### config.mk
export PLATFORM = asap7
export DESIGN_NAME = fifo_write_arbiter
export DESIGN_NICKNAME = d
export VERILOG_FILES = /design/src/rtl/fifo_write_arbiter.sv
export SDC_FILE = /design/constraint.sdc
export NUM_CORES = 1
export LEC_CHECK = 0
export BUFFER_PORTS_ARGS = -buffer_cell BUFx2_ASAP7_75t_R
export CORE_MARGIN = 3
export CORE_UTILIZATION = 50
export CORNER = BC
export DETAILED_ROUTE_END_ITERATION = 10
export MAX_ROUTING_LAYER = M5
export PLACE_DENSITY = 0.84
export SYNTH_ARGS = -nofsm -noshare
export SYNTH_HDL_FRONTEND = slang
export SYNTH_SLANG_ARGS = --single-unit
### constraint.sdc
# times in ps, capacitances in fF
create_clock -name Clk_In -period 305 [get_ports Clk_In]
set_input_delay 61 -clock Clk_In [delete_from_list [all_inputs] [get_ports Clk_In]]
set_output_delay 61 -clock Clk_In [all_outputs]
set_load 2 [all_outputs]
### src/rtl/fifo_write_arbiter.sv
// Round-robin arbiter funnelling NUM_REQ word streams into one FIFO write port, up to MAX_BURST words per grant.
// One cycle valid-to-grant; a full FIFO stalls the burst without timeout, and a dropped valid ends it.
module fifo_write_arbiter #(
    parameter int NUM_REQ    = 4,
    parameter int DATA_WIDTH = 32,
    parameter int MAX_BURST  = 4
) (
    input  logic                          Clk_In,
    input  logic                          Reset_In,
    input  logic [NUM_REQ-1:0]            Req_Valid_In,
    input  logic [NUM_REQ*DATA_WIDTH-1:0] Req_Data_In,
    output logic [NUM_REQ-1:0]            Req_Ready_Out,
    output logic [DATA_WIDTH-1:0]         FIFO_Data_Out,
    output logic                          FIFO_Write_Enable_Out,
    input  logic                          FIFO_Full_In,
    output logic [NUM_REQ-1:0]            Grant_Out,
    output logic                          Busy_Out,
    output logic [15:0]                   Write_Count_Out
);

    localparam int IDXW = (NUM_REQ > 1) ? $clog2(NUM_REQ) : 1;
    localparam int CNTW = $clog2(MAX_BURST + 1);

    typedef enum logic {IDLE, BURST} state_t;

    state_t              state_q, state_d;
    logic [IDXW-1:0]     gidx_q, gidx_d;
    logic [NUM_REQ-1:0]  grant_q, grant_d;
    logic [IDXW-1:0]     ptr_q, ptr_d;
    logic [CNTW-1:0]     cnt_q, cnt_d;
    logic [15:0]         wcnt_q, wcnt_d;

    logic                found;
    logic [IDXW-1:0]     sel;
    logic [IDXW:0]       idx;
    logic                g_vld;
    logic                xfer;

    // Search upward from the pointer; one extra index bit absorbs the wrap.
    always_comb begin
        found = 1'b0;
        sel   = '0;
        idx   = '0;
        for (int k = 0; k < NUM_REQ; k++) begin
            idx = {1'b0, ptr_q} + (IDXW+1)'(k);
            if (idx >= (IDXW+1)'(NUM_REQ)) begin
                idx = idx - (IDXW+1)'(NUM_REQ);
            end
            if (!found && Req_Valid_In[idx[IDXW-1:0]]) begin
                found = 1'b1;
                sel   = idx[IDXW-1:0];
            end
        end
    end

    always_comb begin
        g_vld                 = Req_Valid_In[gidx_q];
        xfer                  = (state_q == BURST) && g_vld && !FIFO_Full_In;
        FIFO_Write_Enable_Out = xfer;
        Req_Ready_Out         = '0;
        FIFO_Data_Out         = '0;
        if (state_q == BURST) begin
            if (!FIFO_Full_In) begin
                Req_Ready_Out = grant_q;
            end
            for (int i = 0; i < NUM_REQ; i++) begin
                if (gidx_q == IDXW'(i)) begin
                    FIFO_Data_Out = Req_Data_In[i*DATA_WIDTH +: DATA_WIDTH];
                end
            end
        end
        Grant_Out       = grant_q;
        Busy_Out        = (state_q == BURST);
        Write_Count_Out = wcnt_q;
    end

    always_comb begin
        state_d = state_q;
        gidx_d  = gidx_q;
        grant_d = grant_q;
        ptr_d   = ptr_q;
        cnt_d   = cnt_q;
        wcnt_d  = wcnt_q;
        case (state_q)
            IDLE: begin
                if (found) begin
                    state_d = BURST;
                    gidx_d  = sel;
                    grant_d = NUM_REQ'(1) << sel;
                    cnt_d   = '0;
                end
            end
            BURST: begin
                if (xfer) begin
                    cnt_d  = cnt_q + 1'b1;
                    wcnt_d = wcnt_q + 16'd1;
                end
                if ((xfer && cnt_q == CNTW'(MAX_BURST - 1)) || !g_vld) begin
                    state_d = IDLE;
                    grant_d = '0;
                    ptr_d   = (gidx_q == IDXW'(NUM_REQ - 1)) ? '0 : gidx_q + 1'b1;
                end
            end
            default: state_d = IDLE;
        endcase
    end

    always_ff @(posedge Clk_In or posedge Reset_In) begin
        if (Reset_In) begin
            state_q <= IDLE;
            gidx_q  <= '0;
            grant_q <= '0;
            ptr_q   <= '0;
            cnt_q   <= '0;
            wcnt_q  <= '0;
        end else begin
            state_q <= state_d;
            gidx_q  <= gidx_d;
            grant_q <= grant_d;
            ptr_q   <= ptr_d;
            cnt_q   <= cnt_d;
            wcnt_q  <= wcnt_d;
        end
    end

endmodule

### asap7_excerpts/config.mk
# Excerpt of asap7/config.mk
# The design's config.mk overrides what is set with ?=.
export DONT_USE_CELLS          = *x1p*_ASAP7* *xp*_ASAP7*
export DONT_USE_CELLS          += SDF* ICG*
export MIN_ROUTING_LAYER       ?= M2
export MIN_CLK_ROUTING_LAYER   ?= M4
export MAX_ROUTING_LAYER       ?= M7
### asap7_excerpts/tech.lef
# Excerpt of asap7/lef/asap7_tech_1x_201209.lef
LAYER M2
  TYPE ROUTING ;
  DIRECTION HORIZONTAL ;
  WIDTH 0.018 ;
  PITCH 0.045 0.036 ;
END M2
LAYER M3
  TYPE ROUTING ;
  DIRECTION VERTICAL ;
  PITCH 0.036 ;
  WIDTH 0.018 ;
END M3
LAYER M4
  TYPE ROUTING ;
  DIRECTION HORIZONTAL ;
  PITCH 0.048 ;
  WIDTH 0.024 ;
END M4
LAYER M5
  TYPE ROUTING ;
  DIRECTION VERTICAL ;
  PITCH 0.048 ;
  WIDTH 0.024 ;
END M5
LAYER M6
  TYPE ROUTING ;
  DIRECTION HORIZONTAL ;
  PITCH 0.064 ;
  WIDTH 0.032 ;
END M6
LAYER M7
  TYPE ROUTING ;
  DIRECTION VERTICAL ;
  PITCH 0.064 ;
  WIDTH 0.032 ;
  TYPE ROUTING ;
  DIRECTION VERTICAL ;
END M7
# Excerpt of asap7/lef/asap7sc7p5t_28_R_1x_220121a.lef
SITE asap7sc7p5t
  CLASS CORE ;
  SIZE 0.054 BY 0.270 ;
END asap7sc7p5t
### asap7_excerpts/setRC.tcl
# Excerpt of asap7/setRC.tcl
# kohm/um and fF/um, for estimates until the routed wires are extracted.
set_layer_rc -layer M2 -resistance 4.62311E-02 -capacitance 1.84542E-01
set_layer_rc -layer M3 -resistance 3.63251E-02 -capacitance 1.53955E-01
set_layer_rc -layer M4 -resistance 2.03083E-02 -capacitance 1.89434E-01
set_layer_rc -layer M5 -resistance 1.93005E-02 -capacitance 1.71593E-01
set_layer_rc -layer M6 -resistance 1.18619E-02 -capacitance 1.76146E-01
set_layer_rc -layer M7 -resistance 1.25311E-02 -capacitance 1.47030E-01
set_wire_rc -signal -resistance 3.23151E-02 -capacitance 1.73323E-01
set_wire_rc -clock -resistance 5.13971E-02 -capacitance 1.44549E-01
### asap7_excerpts/cells.lib
/* Parts of the Liberty data used for synthesis and timing (excerpt, values as in the source). It
   holds, for a selection of cell families, the type with the most total area after synthesis (run
   1). Some cells of the worst setup path after synthesis (run 1) are included. Some of that path's
   arcs have their delay table, with only the index points near the path's slews and loads. Of an
   arc's conditions, only those that set its delay on the path are kept. Further tables are
   examples, with their first few index points only. Units and nominal conditions, the same in each
   file, are given once. Other cells, attributes and tables are omitted. */
/* asap7/lib/NLDM/asap7sc7p5t_AO_RVT_FF_nldm_211120.lib.gz */
library (asap7sc7p5t_AO_RVT_FF_nldm_211120) {
  delay_model : table_lookup;
  capacitive_load_unit (1,ff);
  leakage_power_unit : "1pW";
  time_unit : "1ps";
  voltage_unit : "1V";
  nom_temperature : 0;
  nom_voltage : 0.77;
  operating_conditions (PVT_0P77V_0C) {
    process : 1;
    temperature : 0;
    voltage : 0.77;
  }
  lu_table_template (delay_template_7x7_x1) {
    variable_1 : input_net_transition;
    variable_2 : total_output_net_capacitance;
  }
  cell (AO21x1_ASAP7_75t_R) {
    area : 0.08748;
    leakage_power () {
      value : 82.0151;
    }
    pin (Y) {
      direction : output;
      function : "(A1 * A2) + (B)";
      timing () {
        related_pin : "B";
        timing_sense : positive_unate;
        timing_type : combinational;
        when : "(!A1 * A2)";
        cell_fall (delay_template_7x7_x1) {
          index_1 ("5, 10");
          index_2 ("0.72, 1.44");
          values ( \
            "14.9859, 17.1689", \
            "16.1007, 18.2854" \
          );
        }
      }
    }
    pin (A1) {
      direction : input;
      capacitance : 0.620008;
      rise_capacitance : 0.620008;
      fall_capacitance : 0.611597;
    }
    pin (A2) {
      direction : input;
      capacitance : 0.634173;
      rise_capacitance : 0.634173;
      fall_capacitance : 0.634001;
    }
    pin (B) {
      direction : input;
      capacitance : 0.634463;
      rise_capacitance : 0.626818;
      fall_capacitance : 0.634463;
    }
  }
}
/* asap7/lib/NLDM/asap7sc7p5t_INVBUF_RVT_FF_nldm_220122.lib.gz */
library (asap7sc7p5t_INVBUF_RVT_FF_nldm_211120) {
  lu_table_template (delay_template_7x7_x1) {
    variable_1 : input_net_transition;
    variable_2 : total_output_net_capacitance;
  }
  cell (BUFx2_ASAP7_75t_R) {
    area : 0.0729;
    pin (Y) {
      direction : output;
      function : "A";
      timing () {
        related_pin : "A";
        timing_sense : positive_unate;
        timing_type : combinational;
        cell_fall (delay_template_7x7_x1) {
          index_1 ("5, 10, 20");
          index_2 ("2.88, 5.76");
          values ( \
            "15.6055, 19.421", \
            "17.2451, 21.0313", \
            "20.3794, 24.1683" \
          );
        }
      }
    }
    pin (A) {
      direction : input;
      capacitance : 0.577042;
      rise_capacitance : 0.577042;
      fall_capacitance : 0.576706;
    }
  }
  cell (BUFx3_ASAP7_75t_R) {
    area : 0.08748;
    pin (Y) {
      direction : output;
      function : "A";
      timing () {
        related_pin : "A";
        timing_sense : positive_unate;
        timing_type : combinational;
        cell_fall (delay_template_7x7_x1) {
          index_1 ("10, 20, 40");
          index_2 ("2.88, 5.76");
          values ( \
            "15.4008, 18.1104", \
            "18.4813, 21.196", \
            "23.1935, 26.0286" \
          );
        }
      }
    }
    pin (A) {
      direction : input;
      capacitance : 0.693513;
      rise_capacitance : 0.693366;
      fall_capacitance : 0.693513;
    }
  }
}
/* asap7/lib/NLDM/asap7sc7p5t_OA_RVT_FF_nldm_211120.lib.gz */
library (asap7sc7p5t_OA_RVT_FF_nldm_211120) {
  lu_table_template (delay_template_7x7_x1) {
    variable_1 : input_net_transition;
    variable_2 : total_output_net_capacitance;
  }
  cell (OA211x2_ASAP7_75t_R) {
    area : 0.11664;
    pin (Y) {
      direction : output;
      function : "(A1 * B * C) + (A2 * B * C)";
      timing () {
        related_pin : "B";
        timing_sense : positive_unate;
        timing_type : combinational;
        when : "(A1 * A2 * C)";
        cell_fall (delay_template_7x7_x1) {
          index_1 ("5, 10");
          index_2 ("1.44, 2.88");
          values ( \
            "25.5709, 28.4498", \
            "27.1545, 30.0301" \
          );
        }
      }
    }
    pin (A1) {
      direction : input;
      capacitance : 0.541166;
      rise_capacitance : 0.536639;
      fall_capacitance : 0.541166;
    }
    pin (A2) {
      direction : input;
      capacitance : 0.570419;
      rise_capacitance : 0.570067;
      fall_capacitance : 0.570419;
    }
    pin (B) {
      direction : input;
      capacitance : 0.437017;
      rise_capacitance : 0.437017;
      fall_capacitance : 0.430291;
    }
    pin (C) {
      direction : input;
      capacitance : 0.447261;
      rise_capacitance : 0.447261;
      fall_capacitance : 0.439142;
    }
  }
}
/* asap7/lib/NLDM/asap7sc7p5t_SIMPLE_RVT_FF_nldm_211120.lib.gz */
library (asap7sc7p5t_SIMPLE_RVT_FF_nldm_250407) {
  lu_table_template (delay_template_7x7) {
    variable_1 : input_net_transition;
    variable_2 : total_output_net_capacitance;
  }
  cell (AND2x2_ASAP7_75t_R) {
    area : 0.08748;
    cell_leakage_power : 91.3895;
    leakage_power () {
      value : 91.3895;
    }
    pin (Y) {
      direction : output;
      function : "(A * B)";
      timing () {
        related_pin : "A";
        timing_sense : positive_unate;
        timing_type : combinational;
        cell_fall (delay_template_7x7) {
          index_1 ("10, 20, 40");
          index_2 ("1.44, 2.88");
          values ( \
            "16.4898, 18.7461", \
            "19.8157, 22.0731", \
            "25.0816, 27.4386" \
          );
        }
      }
    }
    pin (A) {
      direction : input;
      capacitance : 0.565527;
      rise_capacitance : 0.565527;
      fall_capacitance : 0.554236;
    }
    pin (B) {
      direction : input;
      capacitance : 0.577011;
      rise_capacitance : 0.576139;
      fall_capacitance : 0.577011;
    }
  }
  cell (OR2x2_ASAP7_75t_R) {
    area : 0.08748;
    pin (Y) {
      direction : output;
      function : "(A) + (B)";
      timing () {
        related_pin : "B";
        timing_sense : positive_unate;
        timing_type : combinational;
        cell_fall (delay_template_7x7) {
          index_1 ("5, 10");
          index_2 ("1.44, 2.88");
          values ( \
            "16.225, 18.6723", \
            "17.7157, 20.1673" \
          );
        }
      }
    }
    pin (A) {
      direction : input;
      capacitance : 0.574119;
      rise_capacitance : 0.561511;
      fall_capacitance : 0.574119;
    }
    pin (B) {
      direction : input;
      capacitance : 0.572042;
      rise_capacitance : 0.572042;
      fall_capacitance : 0.571471;
    }
  }
}
/* asap7/lib/NLDM/asap7sc7p5t_SEQ_RVT_FF_nldm_220123.lib */
library (asap7sc7p5t_SEQ_RVT_FF_nldm_220123) {
  lu_table_template (delay_template_7x7) {
    variable_1 : input_net_transition;
    variable_2 : total_output_net_capacitance;
  }
  power_lut_template (passive_power_template_7x1) {
    variable_1 : input_transition_time;
  }
  cell (DFFASRHQNx1_ASAP7_75t_R) {
    area : 0.37908;
    leakage_power () {
      value : 190.671;
    }
    pin (QN) {
      direction : output;
      function : "IQN";
      timing () {
        related_pin : "CLK";
        timing_sense : non_unate;
        timing_type : rising_edge;
        cell_fall (delay_template_7x7) {
          index_1 ("5, 10, 20");
          index_2 ("0.72, 1.44");
          values ( \
            "36.5224, 40.4407", \
            "38.0546, 41.9779", \
            "40.8568, 44.7739" \
          );
        }
      }
    }
    pin (CLK) {
      direction : input;
      capacitance : 0.503152;
      rise_capacitance : 0.503152;
      fall_capacitance : 0.502958;
      internal_power () {
        when : "(!D * !RESETN * !SETN * !QN)";
        rise_power (passive_power_template_7x1) {
          index_1 ("5, 10");
          values ( \
            "0.3345, 0.32966" \
          );
        }
      }
    }
    pin (D) {
      direction : input;
      capacitance : 0.623429;
      rise_capacitance : 0.623429;
      fall_capacitance : 0.620511;
    }
    pin (RESETN) {
      direction : input;
      capacitance : 0.802909;
      rise_capacitance : 0.802909;
      fall_capacitance : 0.800303;
    }
    pin (SETN) {
      direction : input;
      capacitance : 1.16446;
      rise_capacitance : 1.16211;
      fall_capacitance : 1.16446;
    }
    ff (IQN,IQNN) {
      clear : "!SETN";
      clocked_on : "CLK";
      next_state : "!D";
      preset : "!RESETN";
    }
  }
}
# Word level (Yosys, flattened, before mapping)
# Index checks and enable logic that the tools add are counted.
totals:
  out_inout_bits: 58
  inputBits: 135
  reg_bits: 28
  wordCells: 91
op_classes:
  order_cmp: 9
  n_shift: 1
  n_bitwise: 1
  eq_ne: 7
  add_sub_neg: 10
  n_mux: 39
  reduce_logical: 18
op_table:
  columns: ["operator", "n"]
  rows:
  - ["$mux 32", 5]
  - ["$mux 2", 9]
  - ["$add 16x1->16 const B", 1]
  - ["$mux 4", 4]
  - ["$lt 2x3->1 const B", 5]
  - ["$mux 1", 11]
  - ["$bmux 1 s2", 5]
  - ["$reduce_and 2->1", 5]
  - ["$ge 3x3->1 const B", 3]
  - ["$pmux 4 s2", 1]
  - ["$sub 2x1->2 const B", 4]
  - ["$add 2x2->3 const B", 2]
  - ["$logic_and 1x1->1", 6]
  - ["$mux 3", 2]
  - ["$pmux 3 s2", 1]
  - ["$logic_not 1->1", 5]
  - ["$eq 2x2->1 const B", 2]
  - ["$ne 2x1->1 const B", 2]
  - ["$shl 1x2->4 const A", 1]
  - ["$add 2x1->3 const B", 1]
  - ["$add 3x1->3 const B", 1]
  - ["$eq 3x2->1 const B", 1]
  - ["$ge 2x3->1 const B", 1]
  - ["$add 2x1->2 const B", 1]
  - ["6 further kinds", 6]

# Depth between registers and ports, before layout
# Gate-level depths: netlist (run 1).
logic_depth:
  word_depth: 17
  mapped_depth: 7
  depth_no_buf: 5

# Worst setup path before layout (run 1)
# OpenSTA, ideal clock, no wires.
synth_timing:
  path_type: "register -> output"
  from: "reg gidx_q[0]"
  to: "out FIFO_Data_Out[18]"
  n_path_buf: 3
  stages_incl_launch_ff: 8
  required_time_ps: 244.0
  arrival_ps: 171.9
  setup_slack_ps: 72.1
  cell_sequence: "DFFASRHQNx1 -> BUFx3 -> BUFx2 -> BUFx2 -> AND2x2 -> AO21x1 -> OR2x2 -> OA211x2"
synth_via:
  elab_chain_len: 6
  word_cells_on_any_way: 9
  classes_between: "eq/ne (3); mux (5); reduce/logical (1)"
synth_lines:
  columns: ["item", "line", "text"]
  rows:
  - ["start: declaration", "27", "logic [IDXW-1:0] gidx_q, gidx_d;"]
  - ["start signal: assignment", "118", "gidx_q <= gidx_d;"]
  - ["$logic_not 2->1", "67", "if (gidx_q == IDXW'(i)) begin"]
  - ["$mux 32 (3 in a row)", "67", null]
  - ["$mux 32 *", "67", null]
  - ["$mux 32 *", "62", "if (state_q == BURST) begin"]
  - ["end: declaration", "13", "output logic [DATA_WIDTH-1:0] FIFO_Data_Out,"]
# Mark *: on every way between the ends. The rest lies on a longest branch, timed or not.

# Worst setup path in the final report (run 1)
layout_timing:
  from: "reg gidx_q[0]"
  to: "out FIFO_Data_Out[4]"
# Same word-level chain as after synthesis.

# The excerpt's cells in the synthesized netlist (run 1)
synth_cell_usage:
  columns: ["lib_cell", "n", "area_um2"]
  rows:
  - ["DFFASRHQNx1", 28, 10.614]
  - ["AND2x2", 70, 6.124]
  - ["AO21x1", 70, 6.124]
  - ["OA211x2", 34, 3.966]
  - ["OR2x2", 34, 2.974]
  - ["BUFx2", 25, 1.822]
  - ["BUFx3", 2, 0.175]
  - ["other types (22)", 106, 10.250]
  - ["total", 369, 42.049]

# Cell delays on the worst setup path before layout (run 1)
# OpenSTA, ideal clock, no wires.
synth_launch:
  path_type: "register -> output"
  launch_clk_at_ps: 0.0
synth_path_arcs:
  columns: ["lib_cell", "pins", "edges", "input_transition_ps", "output_load_fF", "cell_delay_ps", "out_arrival_ps"]
  rows:
  - ["DFFASRHQNx1", "CLK to QN", "rise to fall", 0.0, 0.69, 34.8, 34.8]
  - ["BUFx3", "A to Y", "fall to fall", 14.2, 5.01, 18.7, 53.5]
  - ["BUFx2", "A to Y", "fall to fall", 11.7, 5.59, 21.3, 74.9]
  - ["BUFx2", "A to Y", "fall to fall", 16.9, 5.54, 22.9, 97.8]
  - ["AND2x2", "A to Y", "fall to fall", 16.9, 0.63, 17.5, 115.3]
  - ["AO21x1", "B to Y", "fall to fall", 5.5, 0.57, 14.7, 130.0]
  - ["OR2x2", "B to Y", "fall to fall", 6.7, 0.43, 15.0, 145.0]
  - ["OA211x2", "B to Y", "fall to fall", 5.6, 2.00, 26.9, 171.9]
synth_path_end:
  arrival_ps: 171.9
  required_time_ps: 244.0
  setup_slack_ps: 72.1

==> key figures, run 1 <==
STA
  – Count of final hold-check violations: 0
  – RSZ-0062 raised after global routing: no
  – Final Worst Setup Slack: -3.55 ps
  – Tcrit/Tclk final: 1.01
  – Slew Viols, Final: 0
  – Clock Skew: 5.50 ps
  – Slew margin rel.: 0.455
  – Tightest Pin Transition: 175 ps
  – Minimum clock period: 309 ps
  – F_max: 3.24 GHz
  – Setup violations, final: 14

Status
  – Violated checks: negative setup slack
  – Status: complete, but fails checks

Route
  – DRT antenna net count: 0
  – Via Count: 4,121
  – Post-DR wirelength/cell: 2.49 um
  – Mean number of vias per cell: 6.49
  – DRC Markers: 0
  – Post-Route WL: 1580 um
  – Initial DRC count: 115
  – First-pass DRT Iterations: 4

Synth
  – Mapped Cells: 369
  – Sequential area share after synthesis: 0.252
  – Syn_area_per_cell: 0.114 um2
  – Cell Area, Synth: 42.0 um2
  – Yosys top cell by area: DFFASRHQNx1
  – Synth top area share: 0.252
  – Main synth FF type: DFFASRHQNx1
  – Yosys reg bits: 28
  – Commonest cells in the netlist: AND2x2, AO21x1, OA211x2, OR2x2, INVx1
  – Yosys warnings: 1
  – Synth async-reset ratio: 1.00
  – Synth area leaders: DFFASRHQNx1, AND2x2, AO21x1
  – Library cells used by synthesis: 29

Cells and area
  – Share of layout cells above drive strength 1: 0.620
  – Final Cell Area: 57.7 um2
  – Final core utilization: 0.710
  – Final #Nets: 705
  – Ant. Diodes: 0
  – Layout area overhead: 37.3%

Global route
  – Largest net degree at the start of global routing: 64
  – First-pass GRT wire length: 2280 um
  – M2 GRT Util: 0.133
  – Overflow after GRT: 0
  – GR Util M4: 0.0723
  – GRT Overall Usage: 0.103
  – Vias in the first global route: 3,980
  – Busiest metal layer after global routing: M2
  – GRT M3 Usage: 0.132

Worst setup path
  – CP Buf/Inv Count: 2
  – CP Capture Type: primary output
  – Worst R2R End: Write_Count_Out[10]
  – Internal reg-to-reg setup slack: 55 ps
  – Critical path's slowest cell: DFFASRHQNx1
  – Startpoint type of the worst setup path: register
  – Crit path to: FIFO_Data_Out[4]
  – R2r startpoint: gidx_q[1]
  – Critical Path RT: 244 ps
  – Beginning of the critical path: gidx_q[0]
  – Crit path kind: register to primary output
  – WP depth: 6
  – Worst-path fanout max: 63
  – Cells on worst reg2reg path: 5
  – Critical-path cell list: BUFx6f, AND2x2, AO21x1, OR2x2, OA211x2, BUFx2
  – WP data arrival: 248 ps
  – Crit-path leading delay family: flip-flops
  – Max incr delay on CP: 55 ps

Run
  – Max cap viols: 0

Clock network
  – Inserted Clock Buffers: 3
  – Root Driver: BUFx2
  – Worst-path clk slew: 38 ps
  – Worst skew pair latency: 39 ps
  – CTS Sinks: 28
  – Max clock buf depth: 2
  – CTS H-Tree Depth: 1
  – # hold bufs at CTS: 0
  – Cts repair resizes: 0
  – CTS tree: built

Place
  – Port bufs: 192
  – Hpwl dp: 1380 um
  – GPL Wtd Cong: 0.682
  – Dpl cell area: 57.4 um2

Min path
  – Hold Crit Class: register to register

Pwr
  – Leakage: 0.0341 uW
  – Worst vdd ir: 0.00656 V
  – Pwr Density: 25,000 nW/um2

Floorplanning
  – Starting Density: 0.517
  – Placeable Area: 81.3 um2
  – Die Height: 15.2 um
  – # rows: 33
  – Io pins: 193
  – Die Area: 230 um2
  – Width of the die: 15.2 um
## per-layer routing
layer / wire length (um) / share of wire
M7: 0 / 0
M6: 0 / 0
M5: 217 / 0.14
M4: 291 / 0.18
M3: 621 / 0.39
M2: 449 / 0.28
## report_power, final
| part | internal (uW) | total (uW) | switching [uW] |
|---|---|---|---|
| clock network | 15.6 | 59.5 | 43.9 |
| registers | 202 | 261 | 58.8 |
| logic | 610 | 1130 | 515 |
| total | 828 | 1450 | 618 |
## worst min-delay path, stage by stage (launching register included)
cell and delay, ps:
DFFASRHQNx1 43, INVx1 9, XNOR2x1 7
## cell type report
class,instances,area [um2]
Multi-Input combinational cell,278,27.6
Inverter,33,1.49
Clock inverter,1,0.0729
Tap cell,66,1.92
Timing Repair Buffer,198,14.6
Clock buffer,3,0.219
Fill cell,471,23.6
Tie cell,28,1.22
Sequential cell,28,10.6
## registers in the layout, summed over array words and instances, names as in the netlist
| signal | count |
|---|---|
| Write_Count_Out | 16 |
| gidx_q | 2 |
| ptr_q | 2 |
| cnt_q | 3 |
| Busy_Out | 1 |
| Grant_Out | 4 |
## logic make-up after synthesis
family,synth area share
AOI/OAI and AO/OA,0.299
xor gates and xnor gates,0.0555
buffers and inverters,0.0898
DFF,0.252
other,0.00104
and+or+nand+nor,0.302
## worst min path at each step
stage / from / to / cells past startpoint
3_3_place_gp: Write_Count_Out[15] / Write_Count_Out[15] / 2
3_5_place_dp: Write_Count_Out[15] / Write_Count_Out[15] / 2
2_1_floorplan: Write_Count_Out[15] / Write_Count_Out[15] / 2
6_report: Write_Count_Out[15] / Write_Count_Out[15] / 2
4_1_cts: Write_Count_Out[15] / Write_Count_Out[15] / 2
5_1_grt: Write_Count_Out[15] / Write_Count_Out[15] / 2
## timing repair
item / 4_1_cts / 5_1_grt
endpoints found under the setup margin: 32 / 0
hold endpoints to repair: 0 / 0
setup buffers: 1 / 0
## layout by cell type, fill, tap and decap left out
master | Yosys | routed
AND2x2 | 70 | 70
AND3x1 | 2 | 2
AO21x1 | 70 | 70
AO221x1 | 3 | 3
AO22x1 | 4 | 4
AO32x1 | 3 | 3
AOI22x1 | 1 | 1
BUFx2 | 25 | 195
BUFx3 | 2 | 5
BUFx6f | 2 | 1
DFFASRHQNx1 | 28 | 28
INVx1 | 32 | 32
INVx3 | 0 | 1
INVx4 | 1 | 1
NAND2x1 | 5 | 5
NOR2x1 | 10 | 10
NOR3x1 | 2 | 2
OA211x2 | 34 | 34
OA21x2 | 2 | 2
OA31x2 | 1 | 1
OAI21x1 | 4 | 4
OAI22x1 | 1 | 1
OR2x2 | 34 | 34
OR3x1 | 6 | 6
OR4x1 | 9 | 9
OR4x2 | 1 | 1
OR5x1 | 2 | 2
TIEHIx1 | 1 | 28
XNOR2x1 | 6 | 6
XNOR2x2 | 8 | 8
## per-stage QoR
step,worst slack (ps),total power (uW),std cells,hold WS (ps),TNS (ps)
floorplan,72.1,1130,396,45.2,0
global placement,40.4,1380,630,41.8,0
detailed placement,42.1,1390,630,42.3,0
CTS,14.2,1450,635,42.6,0
global route,1.99,1510,635,44.2,0
finish,-3.55,1450,635,42.2,-28.8
(Power assumes the default switching activity.)
==> run 2, diff against run 1 <==
--- a/config.mk
+++ b/config.mk
@@ -6,12 +6,12 @@
 export NUM_CORES = 1
 export LEC_CHECK = 0
 export BUFFER_PORTS_ARGS = -buffer_cell BUFx2_ASAP7_75t_R
-export CORE_MARGIN = 3
 export CORE_UTILIZATION = 50
 export CORNER = BC
 export DETAILED_ROUTE_END_ITERATION = 10
 export MAX_ROUTING_LAYER = M5
 export PLACE_DENSITY = 0.84
+export SLEW_MARGIN = 20
 export SYNTH_ARGS = -nofsm -noshare
 export SYNTH_HDL_FRONTEND = slang
 export SYNTH_SLANG_ARGS = --single-unit
==> key figures, run 2 (synthesis results as in run 1) <==
Worst setup path
  – WP data arrival: 239 ps (-8 ps)
  – Internal reg-to-reg setup slack: 37 ps (-18 ps)
  – Cells on worst reg2reg path: 5 (unchanged)
  – Worst-path fanout max: 20 (-68%)
  – Crit path kind: register to primary output
  – Startpoint type of the worst setup path: register
  – Worst R2R End: Write_Count_Out[10]
  – R2r startpoint: gidx_q[1]
  – CP Capture Type: primary output
  – Critical Path RT: 244 ps (about the same)

Pwr
  – Total Power: 1460 uW (+1.1%)
  – Leakage: 0.0347 uW (+1.8%)
  – Pwr Density: 25,100 nW/um2 (+0.14%)
  – Worst vdd ir: 0.00819 V (+25%)

Clock network
  – Inserted Clock Buffers: 3 (unchanged)
  – Worst-path clk slew: 36 ps (-3 ps)
  – CTS Sinks: 28 (unchanged)
  – Max clock buf depth: 2 (unchanged)
  – Root Driver: BUFx2
  – CTS H-Tree Depth: 1 (unchanged)
  – CTS tree: built
  – Worst skew pair latency: 38 ps (about the same)

STA
  – RSZ-0062 raised after global routing: yes
  – Minimum clock period: 300 ps (-8.16 ps)
  – Slew margin rel.: 0.454 (-0.000504)
  – Slew Viols, Final: 0 (unchanged)
  – Setup tns final: 0 ps (+28.8 ps)
  – Final Worst Setup Slack: 4.61 ps (+8.16 ps)
  – Tightest Pin Transition: 175 ps (+0.161 ps)
  – Setup violations, final: 0 (-14)
  – Tcrit/Tclk final: 0.985 (-0.0268)
  – Count of final hold-check violations: 0 (unchanged)
  – F_max: 3.33 GHz (+2.7%)
  – Clock Skew: 3.37 ps (-2.13 ps)

Floorplanning
  – Io pins: 193 (unchanged)
  – Die Area: 125 um2 (-46%)
  – Placeable Area: 81.3 um2 (unchanged)
  – Starting Density: 0.517 (unchanged)
  – Width of the die: 11.2 um (-26%)
  – # rows: 33 (unchanged)
  – Die Height: 11.2 um (-26%)

Route
  – Post-DR wirelength/cell: 1.99 um (-20%)
  – Initial DRC count: 116 (+0.87%)
  – DRC Markers: 0 (unchanged)
  – DRT antenna net count: 0 (unchanged)
  – Via Count: 4,242 (+2.9%)
  – Post-Route WL: 1270 um (-20%)
  – Mean number of vias per cell: 6.65 (+2.5%)
  – First-pass DRT Iterations: 4 (unchanged)

Place
  – Hpwl dp: 1050 um (-24%)
  – GPL Wtd Cong: 0.683 (+0.26%)
  – Dpl ws: 50.8 ps (+8.67 ps)
  – Placed Cells: 631 (+0.16%)
  – Port bufs: 192 (unchanged)

Global route
  – Overflow after GRT: 0 (unchanged)
  – M2 GRT Util: 0.222 (+0.0885)
  – GRT M3 Usage: 0.233 (+0.101)
  – First-pass GRT wire length: 1930 um (-15%)
  – Vias in the first global route: 4,183 (+5.1%)
  – Largest net degree at the start of global routing: 41 (-36%)
  – GRT Overall Usage: 0.156 (+0.0529)
  – GR Util M4: 0.0744 (+0.00201)
  – Busiest metal layer after global routing: M3

Min path
  – Hold Crit Class: register to register
  – Hold path start: Write_Count_Out[15]
  – WHS Endpoint: Write_Count_Out[15]
  – Worst hold stages: 2 (unchanged)

Cells and area
  – Ant. Diodes: 0 (unchanged)
  – Share of layout cells above drive strength 1: 0.624 (+0.00374)
  – Layout area overhead: 38.6%
  – Final #Nets: 708 (+0.43%)
  – Highest-count cells in the layout ignoring fill and taps: BUFx2, AND2x2, AO21x1
  – # fillers: 480 (+1.9%)
  – Max reg flops: 16 (unchanged)
  – FF/Latch Area: 10.6 um2 (unchanged)
  – Final Instance Count excl. Fillers: 638 (+0.47%)
  – Commonest non-fill, non-tap cell in the layout: BUFx2
  – Area of the multi-input gates: 27.6 um2 (unchanged)

Status
  – Status: finished, final reports clean

Run
  – Max cap viols: 0 (unchanged)
[run 2: cell count changes in the layout (fill, tap and decap cells not counted)]
cell / delta
BUFx2: -1
BUFx6f: +2
BUFx10: +1
INVx1: -1
INVx2: +1
BUFx4f: +1
[run 2: power breakdown]
group	total, uW	leakage [uW]	switching, uW	internal (uW)
combinational	1140	0.0313	509	628
sequential	267	0.00324	64.9	202
clock	58.4	0.000179	42.8	15.6
[run 2: layer usage]
metal	vias up	wire, um
M1	1624	-
M2	2135	376
M3	380	569
M4	103	196
M5	0	125
M6	0	0
M7	-	0
[run 2: cell type report]
type / instances / area share
multi-input combinational: 278 / 0.474
timing repair buffer: 201 / 0.259
sequential: 28 / 0.182
tap: 66 / 0.0330
inverter: 33 / 0.0258
tie: 28 / 0.0210
clock buffer: 3 / 0.00375
clock inverter: 1 / 0.00125
[run 2: repair_timing]
item | 4_1_cts | 5_1_grt
setup buffers | 0 | 2
resized for setup | 0 | 13
setup endpoints to repair | 0 | 32
hold buffers | 0 | 0
[run 2: worst max-delay path: stages (launching register included)]
cell and delay [ps]:
DFFASRHQNx1 73, BUFx10 33, AND2x2 19, AO21x1 15
OR2x2 15, OA211x2 25, BUFx2 17
[run 2: worst max-delay path by stage]
stage | from | endpoint | depth (start not counted) | slack [ps]
2_1_floorplan | gidx_q[0] | FIFO_Data_Out[18] | 7 | 72
3_3_place_gp | gidx_q[0] | FIFO_Data_Out[25] | 6 | 53
3_5_place_dp | gidx_q[0] | FIFO_Data_Out[6] | 6 | 51
4_1_cts | gidx_q[0] | FIFO_Data_Out[25] | 6 | 3
5_1_grt | gidx_q[0] | FIFO_Data_Out[0] | 6 | -2
6_report | gidx_q[0] | FIFO_Data_Out[18] | 6 | 5
[run 2: per-stage QoR]
step	area, um2	utilization	hold slack [ps]
floorplan	43.2	-	45.2
global placement	57.4	0.706	41.8
detailed placement	57.4	0.706	43.5
CTS	57.7	0.710	43.5
global route	58.3	0.717	44.9
finish	58.3	0.717	42.7
